--- src/rtl/coherence_bus_ctrl.sv ---
// rtl/coherence_bus_ctrl.sv - two-CPU snooping coherence bus controller with RAM arbitration
module coherence_bus_ctrl #(
  parameter int CPUS = 2
) (
  input  logic                   CLK,
  input  logic                   RST,
  input  logic [CPUS-1:0]        iREN,
  input  logic [CPUS-1:0]        dREN,
  input  logic [CPUS-1:0]        dWEN,
  input  logic [CPUS-1:0][31:0]  iaddr,
  input  logic [CPUS-1:0][31:0]  daddr,
  input  logic [CPUS-1:0][31:0]  dstore,
  input  logic [CPUS-1:0]        ccwrite,
  input  logic [CPUS-1:0]        cctrans,
  input  logic [31:0]            ramload,
  input  logic [1:0]             ramstate,
  output logic [CPUS-1:0]        iwait,
  output logic [CPUS-1:0]        dwait,
  output logic [CPUS-1:0][31:0]  iload,
  output logic [CPUS-1:0][31:0]  dload,
  output logic [CPUS-1:0]        ccwait,
  output logic [CPUS-1:0]        ccinv,
  output logic [CPUS-1:0][31:0]  ccsnoopaddr,
  output logic                   ramREN,
  output logic                   ramWEN,
  output logic [31:0]            ramaddr,
  output logic [31:0]            ramstore
);

  typedef enum logic [2:0] {IDLE, WB, SNOOP, C2C, RAMRD, UPG, IFETCH} state_t;

  localparam logic [1:0] ACCESS = 2'd2;

  state_t          state, nstate;
  logic            g;      // granted requester, held for the whole transaction
  logic            o;      // the other CPU, i.e. the snooper
  logic            rr;     // round-robin pointer shared by all classes
  logic            pick;
  logic [CPUS-1:0] dreq;
  logic [CPUS-1:0] creq;

  assign o = ~g;

  // A data-side request is a read miss or an upgrade (modify intent on a line already held).
  assign dreq = dREN | (cctrans & ccwrite);

  // Select the highest non-empty request class, then pick a CPU from it round-robin.
  always_comb begin
    creq = '0;
    if (|dWEN)      creq = dWEN;
    else if (|dreq) creq = dreq;
    else            creq = iREN;
    pick = creq[rr] ? rr : ~rr;
  end

  // State register; grant and round-robin pointer only move when leaving IDLE.
  always_ff @(posedge CLK or posedge RST) begin
    if (RST) begin
      state <= IDLE;
      g     <= 1'b0;
      rr    <= 1'b0;
    end else begin
      state <= nstate;
      if (state == IDLE && nstate != IDLE) begin
        g  <= pick;
        rr <= ~pick;
      end
    end
  end

  // Next-state and all outputs, decoded from state and the held grant.
  always_comb begin
    nstate      = state;
    iwait       = '1;
    dwait       = '1;
    iload       = '0;
    dload       = '0;
    ccwait      = '0;
    ccinv       = '0;
    ccsnoopaddr = '0;
    ramREN      = 1'b0;
    ramWEN      = 1'b0;
    ramaddr     = '0;
    ramstore    = '0;
    case (state)
      IDLE: begin
        if (|dWEN)      nstate = WB;
        else if (|dreq) nstate = SNOOP;
        else if (|iREN) nstate = IFETCH;
      end
      WB: begin
        ramWEN   = 1'b1;
        ramaddr  = daddr[g];
        ramstore = dstore[g];
        if (ramstate == ACCESS) begin
          dwait[g] = 1'b0;
          nstate   = IDLE;
        end
      end
      SNOOP: begin
        ccwait[o]      = 1'b1;
        ccsnoopaddr[o] = daddr[g];
        ccinv[o]       = ccwrite[g];
        if (cctrans[o]) begin
          if (dWEN[o])      nstate = C2C;
          else if (dREN[g]) nstate = RAMRD;
          else              nstate = UPG;
        end
      end
      C2C: begin
        // Dirty line is written back and forwarded to the requester in one RAM write.
        ccwait[o] = 1'b1;
        ramWEN    = 1'b1;
        ramaddr   = daddr[o];
        ramstore  = dstore[o];
        dload[g]  = dstore[o];
        if (ramstate == ACCESS) begin
          dwait[g] = 1'b0;
          dwait[o] = 1'b0;
          nstate   = IDLE;
        end
      end
      RAMRD: begin
        ramREN  = 1'b1;
        ramaddr = daddr[g];
        if (ramstate == ACCESS) begin
          dload[g] = ramload;
          dwait[g] = 1'b0;
          nstate   = IDLE;
        end
      end
      UPG: begin
        dwait[g] = 1'b0;
        nstate   = IDLE;
      end
      IFETCH: begin
        ramREN  = 1'b1;
        ramaddr = iaddr[g];
        if (ramstate == ACCESS) begin
          iload[g] = ramload;
          iwait[g] = 1'b0;
          nstate   = IDLE;
        end
      end
      default: nstate = IDLE;
    endcase
  end

endmodule

--- config.mk ---
export PLATFORM = ihp-sg13g2
export DESIGN_NAME = coherence_bus_ctrl
export DESIGN_NICKNAME = d
export VERILOG_FILES = /design/src/rtl/coherence_bus_ctrl.sv
export SDC_FILE = /design/constraint.sdc
export NUM_CORES = 1
export LEC_CHECK = 0
export BUFFER_PORTS_ARGS = -buffer_cell sg13g2_buf_1
export CORE_ASPECT_RATIO = 1.2
export CORE_MARGIN = 22
export CORE_UTILIZATION = 38
export DETAILED_ROUTE_END_ITERATION = 6
export HOLD_SLACK_MARGIN = 0.03
export PLACE_DENSITY = 0.83
export SLEW_MARGIN = 10
export SYNTH_ARGS = -nofsm -noshare
export SYNTH_HDL_FRONTEND = slang
export SYNTH_SLANG_ARGS = --single-unit
--- constraint.sdc ---
create_clock -name CLK -period 1.5 [get_ports CLK]
set_input_delay 0.3 -clock CLK [delete_from_list [all_inputs] [get_ports CLK]]
set_output_delay 0.3 -clock CLK [all_outputs]
set_load 0.01 [all_outputs]
==> results.json, run 1 <==
{
  "status": "finished with violations",
  "violations": "setup timing",
  "path_cells": "buf_1 -> nand2b_2 -> a21oi_2 -> buf_8 -> buf_16 -> buf_16 -> buf_8 -> a22oi_1 -> a21o_1 -> o21ai_1 -> buf_2",
  "synth_cell_types": 30,
  "syn_area_um2": 6760,
  "period_share_pct": 107,
  "peakVddDrop_uv": 16100,
  "drive_above_1_share_pct": 26.5,
  "routed.top_layer": "Metal5",
  "multi_input_area_um2": 5430,
  "dpl_worst_slack_ps": -95.5,
  "routedWlPerCell_um": 33.5,
  "die_y_um": 190,
  "synth_comb_area_leader": "compound AO/OA/AOI/OAI gates",
  "synthMuxAreaShare_pct": 0.806,
  "antenna_found_initial": 0,
  "synthesis.nets": 935,
  "routed_wl_um": 43900,
  "numPortBuffers": 503,
  "whs_ps": 350,
  "r2r_end": "g$_DFFE_PP0P_",
  "crit_required_ps": 1200,
  "power.density_nw_per_um2": 584,
  "clk_latency_ps": 120,
  "hold_viol_final": 0,
  "cp-start-kind": "flop",
  "die_x_um": 166,
  "hold_depth": 1,
  "metal3_length_um": 19800,
  "viasPerCell": 6.34,
  "critPathArrivalTime_ps": 1300,
  "crit_fanout": 8,
  "hp-class": "reg -> reg",
  "drt_iter0_drc": 1057,
  "grt_pass1_wl_um": 55100,
  "fillers": 731,
  "via_count": 8291,
  "rsz0062_at_grt": "true",
  "slew_headroom_pct": 92.4,
  "final_cell_mix": "buf_1, buf_2, and2_1, a22oi_1, inv_1",
  "start_util_pct": 38.7,
  "cts-root-buf": "buf_8",
  "tap_cells": 0,
  "yosys.area_share.simple_pct": 34.4,
  "hpwl_um": 34700,
  "regArea_um2": 252,
  "timing.final.max_slew_violations": 0,
  "stdcell_count": 1308,
  "diodes": 0,
  "cts_tree": "built",
  "setup_tns_ps": -3310,
  "grt_pass1_vias": 6772,
  "rrSetupSlack_ps": 200,
  "worst_slack_ps": -97.6,
  "finalClockSkew_ps": 3.14,
  "area_growth_pct": 92.8,
  "cts-htree-levels": 1,
  "end_kind": "output pin",
  "gp_congestion": 0.737,
  "synth_area_leaders": "and2_1, a22oi_1, a21oi_1, nand2_1, a221oi_1",
  "drv_fanout": 0,
  "dieArea_um2": 31500,
  "final_common_cell": "buf_1",
  "crit_type": "reg -> out",
  "nets": 1547,
  "cts.path.max_buffers": 2,
  "startpoint": "state[2]$_DFF_PP0_",
  "cts_inserted_buffers": 3,
  "clock_sinks": 5,
  "netlist.area_leader.share_pct": 22.0,
  "grt_usage_pct": 15.7,
  "critical-path-slowest-cell": "dfrbpq_2",
  "ant_nets": 0,
  "fmax_ghz": 0.626,
  "setup_viol": 119,
  "grt_max_degree": 9,
  "synth.largest_area_cell": "and2_1",
  "synth-xor-area-share_pct": 0.430,
  "tightest_slew_ps": 190,
  "ys_warn_count": 1,
  "ys_seq_area_share_pct": 3.63,
  "wl_metal4_um": 5110,
  "path_clk_slew_ps": 20,
  "wl_metal2_um": 18800,
  "synth_cells": 697,
  "worstSetupEndpoint": "ramaddr[18]",
  "dr.pass1.iters": 5,
  "post-route-drc-count": 0,
  "row_count": 38,
  "ys.flop_type": "dfrbpq_1",
  "ys_seq_elements": 5,
  "dp_cells": 1278,
  "synth-compound-area-share_pct": 44.2,
  "synth_area_per_cell_um2": 9.69,
  "grt_remaining_overflow": 0,
  "cap_violations": 0,
  "reg2reg_depth": 7,
  "timing.rr.start": "g$_DFFE_PP0P_",
  "ios": 504,
  "core_um2": 17400,
  "power_leakage_uw": 0.430,
  "min_period_ps": 1600,
  "crit_path_max_incr_delay_ps": 200
}
-- sequential cells by signal, summed over array words and instances (netlist names) --
name,count
state,3
g,1
rr,1
-- where the power goes --
| part | switching [µW] | total, µW | internal [µW] |
|---|---|---|---|
| clock network | 50.6 | 199 | 149 |
| logic | 3700 | 7090 | 3390 |
| registers | 50.9 | 319 | 269 |
-- through the flow --
| step | power, µW | area, µm² | util [%] |
|---|---|---|---|
| 2_1_floorplan | 3470 | 6760 | - |
| 3_3_place_gp | 5850 | 11400 | 65.4 |
| 3_5_place_dp | 6000 | 11400 | 65.5 |
| 4_1_cts | 6560 | 11900 | 68.0 |
| 5_1_grt | 8080 | 13000 | 74.7 |
| 6_report | 7610 | 13000 | 74.7 |
-- per-layer routing --
metal	GRT usage (%)	vias to the layer above
Metal2	37.9	3767
Metal1	-	3666
Metal3	25.7	837
Metal5	0	-
Metal4	0.894	21
-- area by class of cell --
cell class,instances,area share (%)
Inverter,75,3.20
Timing Repair Buffer,679,52.6
Clock inverter,1,0.0418
Sequential cell,5,1.94
Clock buffer,3,0.543
Multi-Input combinational cell,545,41.6
-- repair_timing --
item                       in CTS  in global routing
hold buffers                    0                  0
gates resized for setup        92                251
setup endpoints to repair     198                239
setup buffers                  11                 18
pin swaps                      12                 36
-- worst min path at each step --
stage | from | endpoint | slack (ps)
final | rr$_DFFE_PP0P_ | rr$_DFFE_PP0P_ | 350
after floorplan | rr$_DFFE_PP0P_ | rr$_DFFE_PP0P_ | 320
after CTS | rr$_DFFE_PP0P_ | rr$_DFFE_PP0P_ | 350
after detailed placement | rr$_DFFE_PP0P_ | rr$_DFFE_PP0P_ | 350
after global routing | rr$_DFFE_PP0P_ | rr$_DFFE_PP0P_ | 380
after global placement | rr$_DFFE_PP0P_ | rr$_DFFE_PP0P_ | 340
-- synth_stat cells, types with 2 or more instances --
cell,number
a21o_1,33
a21oi_1,70
a221oi_1,34
a22oi_1,100
and2_1,164
buf_1,44
buf_2,17
buf_4,6
buf_8,4
dfrbpq_1,5
inv_1,74
mux2_1,3
nand2_1,70
nand2b_1,6
nor2_1,7
nor2_2,2
nor2b_1,3
nor3_2,5
o21ai_1,39
-- cells by family after synthesis --
group	count (synthesis)
AO/OA/AOI/OAI	276
multiplexers	3
AND/OR/NAND/NOR	264
buffers and inverters	147
flip-flops	5
XOR/XNOR	2
-- worst max-delay path, delay by kind of cell (launching register included) --
family          cells  cell delay, ps
flops               1             200
buf+inv             6             540
simple gates        1              80
compound gates      4             360
Note: power is estimated with default switching activity, not from simulation.
==> run 2: changes to the inputs <==
==> config.mk (replaced) <==
export PLATFORM = ihp-sg13g2
export DESIGN_NAME = coherence_bus_ctrl
export DESIGN_NICKNAME = d
export VERILOG_FILES = /design/src/rtl/coherence_bus_ctrl.sv
export SDC_FILE = /design/constraint.sdc
export NUM_CORES = 1
export LEC_CHECK = 0
export CORE_AREA = 22 22 152 155
export DETAILED_ROUTE_END_ITERATION = 6
export DIE_AREA = 0 0 174 177
export DONT_BUFFER_PORTS = 1
export HOLD_SLACK_MARGIN = 0.03
export PLACE_DENSITY = 0.52
export SLEW_MARGIN = 10
export SYNTH_ARGS = -nofsm -noshare
export SYNTH_HDL_FRONTEND = slang
export SYNTH_SLANG_ARGS = --single-unit
==> results.json, run 2 (synthesis gave the netlist of run 1 again) <==
{
  "status": "finished with violations",
  "violations": "setup timing",
  "grt_max_degree": 9,
  "slew_headroom_pct": 91.7,
  "grt_remaining_overflow": 0,
  "final_cell_mix": "and2_1, a22oi_1, nand2_1, buf_1, inv_1",
  "viasPerCell": 7.43,
  "reg_top3": "state: 3 flops, g: 1 flops, rr: 1 flops",
  "crit_type": "reg -> out",
  "die_y_um": 177,
  "clock_sinks": 5,
  "min_period_ps": 1520,
  "regMostFlops": "state",
  "cts-root-buf": "buf_4",
  "multi_input_area_um2": 5590,
  "end_kind": "output pin",
  "cts_tree": "built",
  "area_growth_pct": 30.4,
  "tightest_slew_ps": 208,
  "startpoint": "state[0]$_DFF_PP0_",
  "timing.rr.start": "g$_DFFE_PP0P_",
  "fmax_ghz": 0.658,
  "power.density_nw_per_um2": 700,
  "crit_fanout": 6,
  "critPathArrivalTime_ps": 1220,
  "worst_slack_ps": -20.6,
  "cts.path.max_buffers": 2,
  "metal3_length_um": 15900,
  "power_leakage_uw": 0.589,
  "antenna_found_initial": 0,
  "post-route-drc-count": 0,
  "hp-class": "in -> reg",
  "postPlaceCellArea_um2": 7550,
  "start_util_pct": 39.4,
  "hold_viol_final": 0,
  "drt_iter0_drc": 558,
  "peakVddDrop_uv": 14100,
  "routed_wl_um": 33300,
  "rsz0062_at_grt": "true",
  "fillers": 1062,
  "ant_nets": 0,
  "hpwl_um": 29000,
  "crit_required_ps": 1200,
  "grt_pass1_vias": 5229,
  "tap_cells": 0,
  "cts-htree-levels": 1,
  "clk_latency_ps": 160,
  "final_area_um2": 8810,
  "cap_violations": 0,
  "diodes": 0,
  "numPortBuffers": 0,
  "routedWlPerCell_um": 42.0,
  "hp-start": "dREN[0]",
  "grt_usage_pct": 13.1,
  "largest_register_ffs": 3,
  "wl_metal4_um": 2470,
  "regArea_um2": 252,
  "path_clk_slew_ps": 30,
  "row_count": 35,
  "finalClockSkew_ps": 1.78,
  "timing.final.max_slew_violations": 0,
  "via_count": 5901,
  "period_share_pct": 101,
  "cp-start-kind": "flop",
  "wl_metal2_um": 14800,
  "nets": 1033,
  "core_um2": 17100,
  "cts.hold.buffers_added": 0,
  "grt_pass1_wl_um": 45000,
  "dieArea_um2": 30800,
  "gp_congestion": 0.738,
  "final_common_cell": "and2_1",
  "drv_fanout": 0,
  "die_x_um": 174,
  "setup_viol": 2,
  "drive_above_1_share_pct": 25.6,
  "cts_inserted_buffers": 3,
  "dr.pass1.iters": 5,
  "ios": 504,
  "dpl_worst_slack_ps": -72.7
}
## run 2: cell types whose count changed in the layout (fill, tap and decap cells not counted), moves of 16 or more
cell / delta
a21oi_1: -21
a21oi_2: +21
and2_1: -33
and2_2: +33
buf_1: -301
buf_2: -192
buf_8: -21
inv_1: -17
inv_2: +16
## run 2: area by class of cell
type	count	share of cell area (%)
multi-input combinational	545	63.5
inverter	75	5.13
sequential	5	2.86
timing repair buffer	165	27.9
clock buffer	3	0.494
clock inverter	1	0.0618
## run 2: final timing paths
check | endpoint | slack (ps) | depth (start not counted)
max | ramaddr[4] | -20 | 8
max in group asynchronous | state[0]$_DFF_PP0_ | 1080 | 1
min reg2reg | rr$_DFFE_PP0P_ | 360 | 1
min in group asynchronous | state[2]$_DFF_PP0_ | 400 | 1
min | state[0]$_DFF_PP0_ | 330 | 3
max reg2reg | g$_DFFE_PP0P_ | 150 | 7
## run 2: worst max-delay path, stage by stage, from the launching register on
cell and delay, ps:
dfrbpq_2 200, nand2b_2 130, a21oi_2 90, buf_8 110, buf_16 80, buf_1 80
a221oi_1 150, a21o_1 120, o21ai_1 110
## run 2: repair_timing
item / in CTS / in global routing
resized for setup: 35 / 156
setup buffers: 22 / 14
endpoints found under the setup margin: 219 / 172
pin swaps: 15 / 57
## run 2: where the power goes
part	total, µW	switching [µW]	internal, µW
registers	320	52.2	268
clock network	112	36.4	74.7
logic	5740	3160	2570
total	6170	3250	2910
## run 2: through the flow
stage	hold slack, ps	instances	TNS, ps	util, %	total power [µW]
finish	332	794	-35.3	51.4	6170
global route	353	794	-1530	51.4	6590
CTS	324	783	-132	46.4	5340
detailed placement	348	757	-551	44.0	5010
global placement	340	755	0	43.9	4910
floorplan	321	697	0	-	3470
## run 2: routing by layer
layer / up-vias / share of wire [%] / track usage, %
Metal2: 2815 / 45 / 30.6
Metal4: 13 / 7.4 / 0.794
Metal1: 2612 / - / -
Metal5: - / 0.17 / 0
Metal3: 461 / 48 / 22.1
==> run 3: changes to the inputs <==
--- a/config.mk
+++ b/config.mk
@@ -10,7 +10,7 @@
 export DIE_AREA = 0 0 174 177
 export DONT_BUFFER_PORTS = 1
 export HOLD_SLACK_MARGIN = 0.03
-export PLACE_DENSITY = 0.52
+export PLACE_DENSITY = 0.54
 export SLEW_MARGIN = 10
 export SYNTH_ARGS = -nofsm -noshare
 export SYNTH_HDL_FRONTEND = slang
==> constraint.sdc (replaced) <==
create_clock -name CLK -period 1.3 [get_ports CLK]
set_input_delay 0.26 -clock CLK [delete_from_list [all_inputs] [get_ports CLK]]
set_output_delay 0.26 -clock CLK [all_outputs]
set_load 0.01 [all_outputs]
==> results.json, run 3 (synthesis gave the netlist of run 1 again) <==
{
  "drive_above_1_share_pct": 50.7,
  "cap_violations": 0,
  "postPlaceCellArea_um2": 7900,
  "ant_nets": 0,
  "finalClockSkew_ps": 3.81,
  "end_kind": "output pin",
  "row_count": 35,
  "cp-start-kind": "flop",
  "grt.metal2_usage_pct": 32.3,
  "peakVddDrop_uv": 13700,
  "grt_pass1_wl_um": 46900,
  "slew_headroom_pct": 90.7,
  "core_um2": 17100,
  "ios": 504,
  "cts_tree": "built",
  "cts.hold.buffers_added": 0,
  "antenna_found_initial": 0,
  "min_period_ps": 1460,
  "crit_type": "reg -> out",
  "diodes": 0,
  "violations": "setup timing",
  "largest_register_ffs": 3,
  "cts_inserted_buffers": 3,
  "via_count": 6236,
  "drt_iter0_drc": 542,
  "total_power_uw": 9020,
  "start_util_pct": 39.4,
  "routed_wl_um": 36700,
  "use_metal3_pct": 22.8,
  "cts.path.max_buffers": 2,
  "fillers": 842,
  "path_clk_slew_ps": 30,
  "hp-class": "in -> reg",
  "reg_top3": "state: 3 flops, g: 1 flops, rr: 1 flops",
  "power_leakage_uw": 0.557,
  "post-route-drc-count": 0,
  "post-route-util_pct": 61.8,
  "cts-root-buf": "buf_4",
  "grt_usage_pct": 13.8,
  "crit_required_ps": 1040,
  "nets": 1063,
  "die_x_um": 174,
  "drv_fanout": 0,
  "crit_fanout": 8,
  "clock_sinks": 5,
  "power.density_nw_per_um2": 851,
  "hpwl_um": 29600,
  "final_area_um2": 10600,
  "final_cell_mix": "and2_2, a22oi_1, inv_2, buf_8, buf_1",
  "grt_util_metal4_pct": 0.884,
  "regArea_um2": 252,
  "die_y_um": 177,
  "regMostFlops": "state",
  "tap_cells": 0,
  "final_common_cell": "and2_2",
  "worst_slack_ps": -160,
  "hold_viol_final": 0,
  "grt.busiest_layer": "Metal2",
  "gp_congestion": 0.754,
  "area_growth_pct": 56.8,
  "grt_remaining_overflow": 0,
  "clk_latency_ps": 160,
  "critPathArrivalTime_ps": 1200,
  "setup_viol": 203,
  "timing.final.max_slew_violations": 0,
  "multi_input_area_um2": 5940,
  "dieArea_um2": 30800,
  "grt_pass1_vias": 5365,
  "tightest_slew_ps": 234,
  "status": "finished with violations",
  "dpl_worst_slack_ps": -56.7,
  "routedWlPerCell_um": 44.5,
  "grt_max_degree": 10,
  "period_share_pct": 112,
  "fmax_ghz": 0.685,
  "dr.pass1.iters": 5,
  "cts-htree-levels": 1,
  "rsz0062_at_grt": "true",
  "viasPerCell": 7.57,
  "numPortBuffers": 0
}
[run 3: layer usage]
layer,routed length [µm],part of all wire [%],vias up
Metal5,111,0.30,-
Metal3,17000,46,566
Metal4,3450,9.4,17
Metal2,16100,44,2978
Metal1,-,-,2675
[run 3: area by class of cell]
| class | count | share of cell area, % |
|---|---|---|
| sequential | 5 | 2.38 |
| inverter | 75 | 5.12 |
| clock inverter | 1 | 0.0514 |
| clock buffer | 3 | 0.411 |
| timing repair buffer | 195 | 35.9 |
| multi-input combinational | 545 | 56.1 |
[run 3: report_power, final]
part / internal, µW / switching, µW
clock: 86.5 / 49.9
sequential: 309 / 46.3
combinational: 4370 / 4160
[run 3: timing repair]
item / CTS / global route
hold endpoints to repair: 0 / 0
gates resized for setup: 168 / 272
endpoints found under the setup margin: 241 / 263
setup buffers: 31 / 26
pin swaps: 62 / 192
[run 3: worst max-delay path, stage by stage, from the launching register on]
cell and delay (ps):
dfrbpq_2 200, nand2b_2 120, a21oi_2 90, buf_8 110
buf_8 90, buf_8 80, a221oi_1 140, a21o_1 110
o21ai_1 100
[run 3: per-stage QoR]
step           hold slack [ps]  cells  TNS (ps)
5_1_grt                    352    824    -32750
2_1_floorplan              321    697     -99.2
3_3_place_gp               338    774      -165
6_report                   331    824    -18140
3_5_place_dp               346    774     -1050
4_1_cts                    333    804    -18750
[run 3: worst paths after layout]
kind / startpoint / to / slack (ps) / cells after the start
worst min register to register: rr$_DFFE_PP0P_ / rr$_DFFE_PP0P_ / 350 / 1
min in group asynchronous: RST / rr$_DFFE_PP0P_ / 350 / 1
max in group asynchronous: RST / state[1]$_DFF_PP0_ / 920 / 1
worst min-delay path: dWEN[0] / g$_DFFE_PP0P_ / 330 / 2
worst max-delay path: state[0]$_DFF_PP0_ / ramaddr[28] / -160 / 8
worst max register to register: g$_DFFE_PP0P_ / g$_DFFE_PP0P_ / 10 / 8
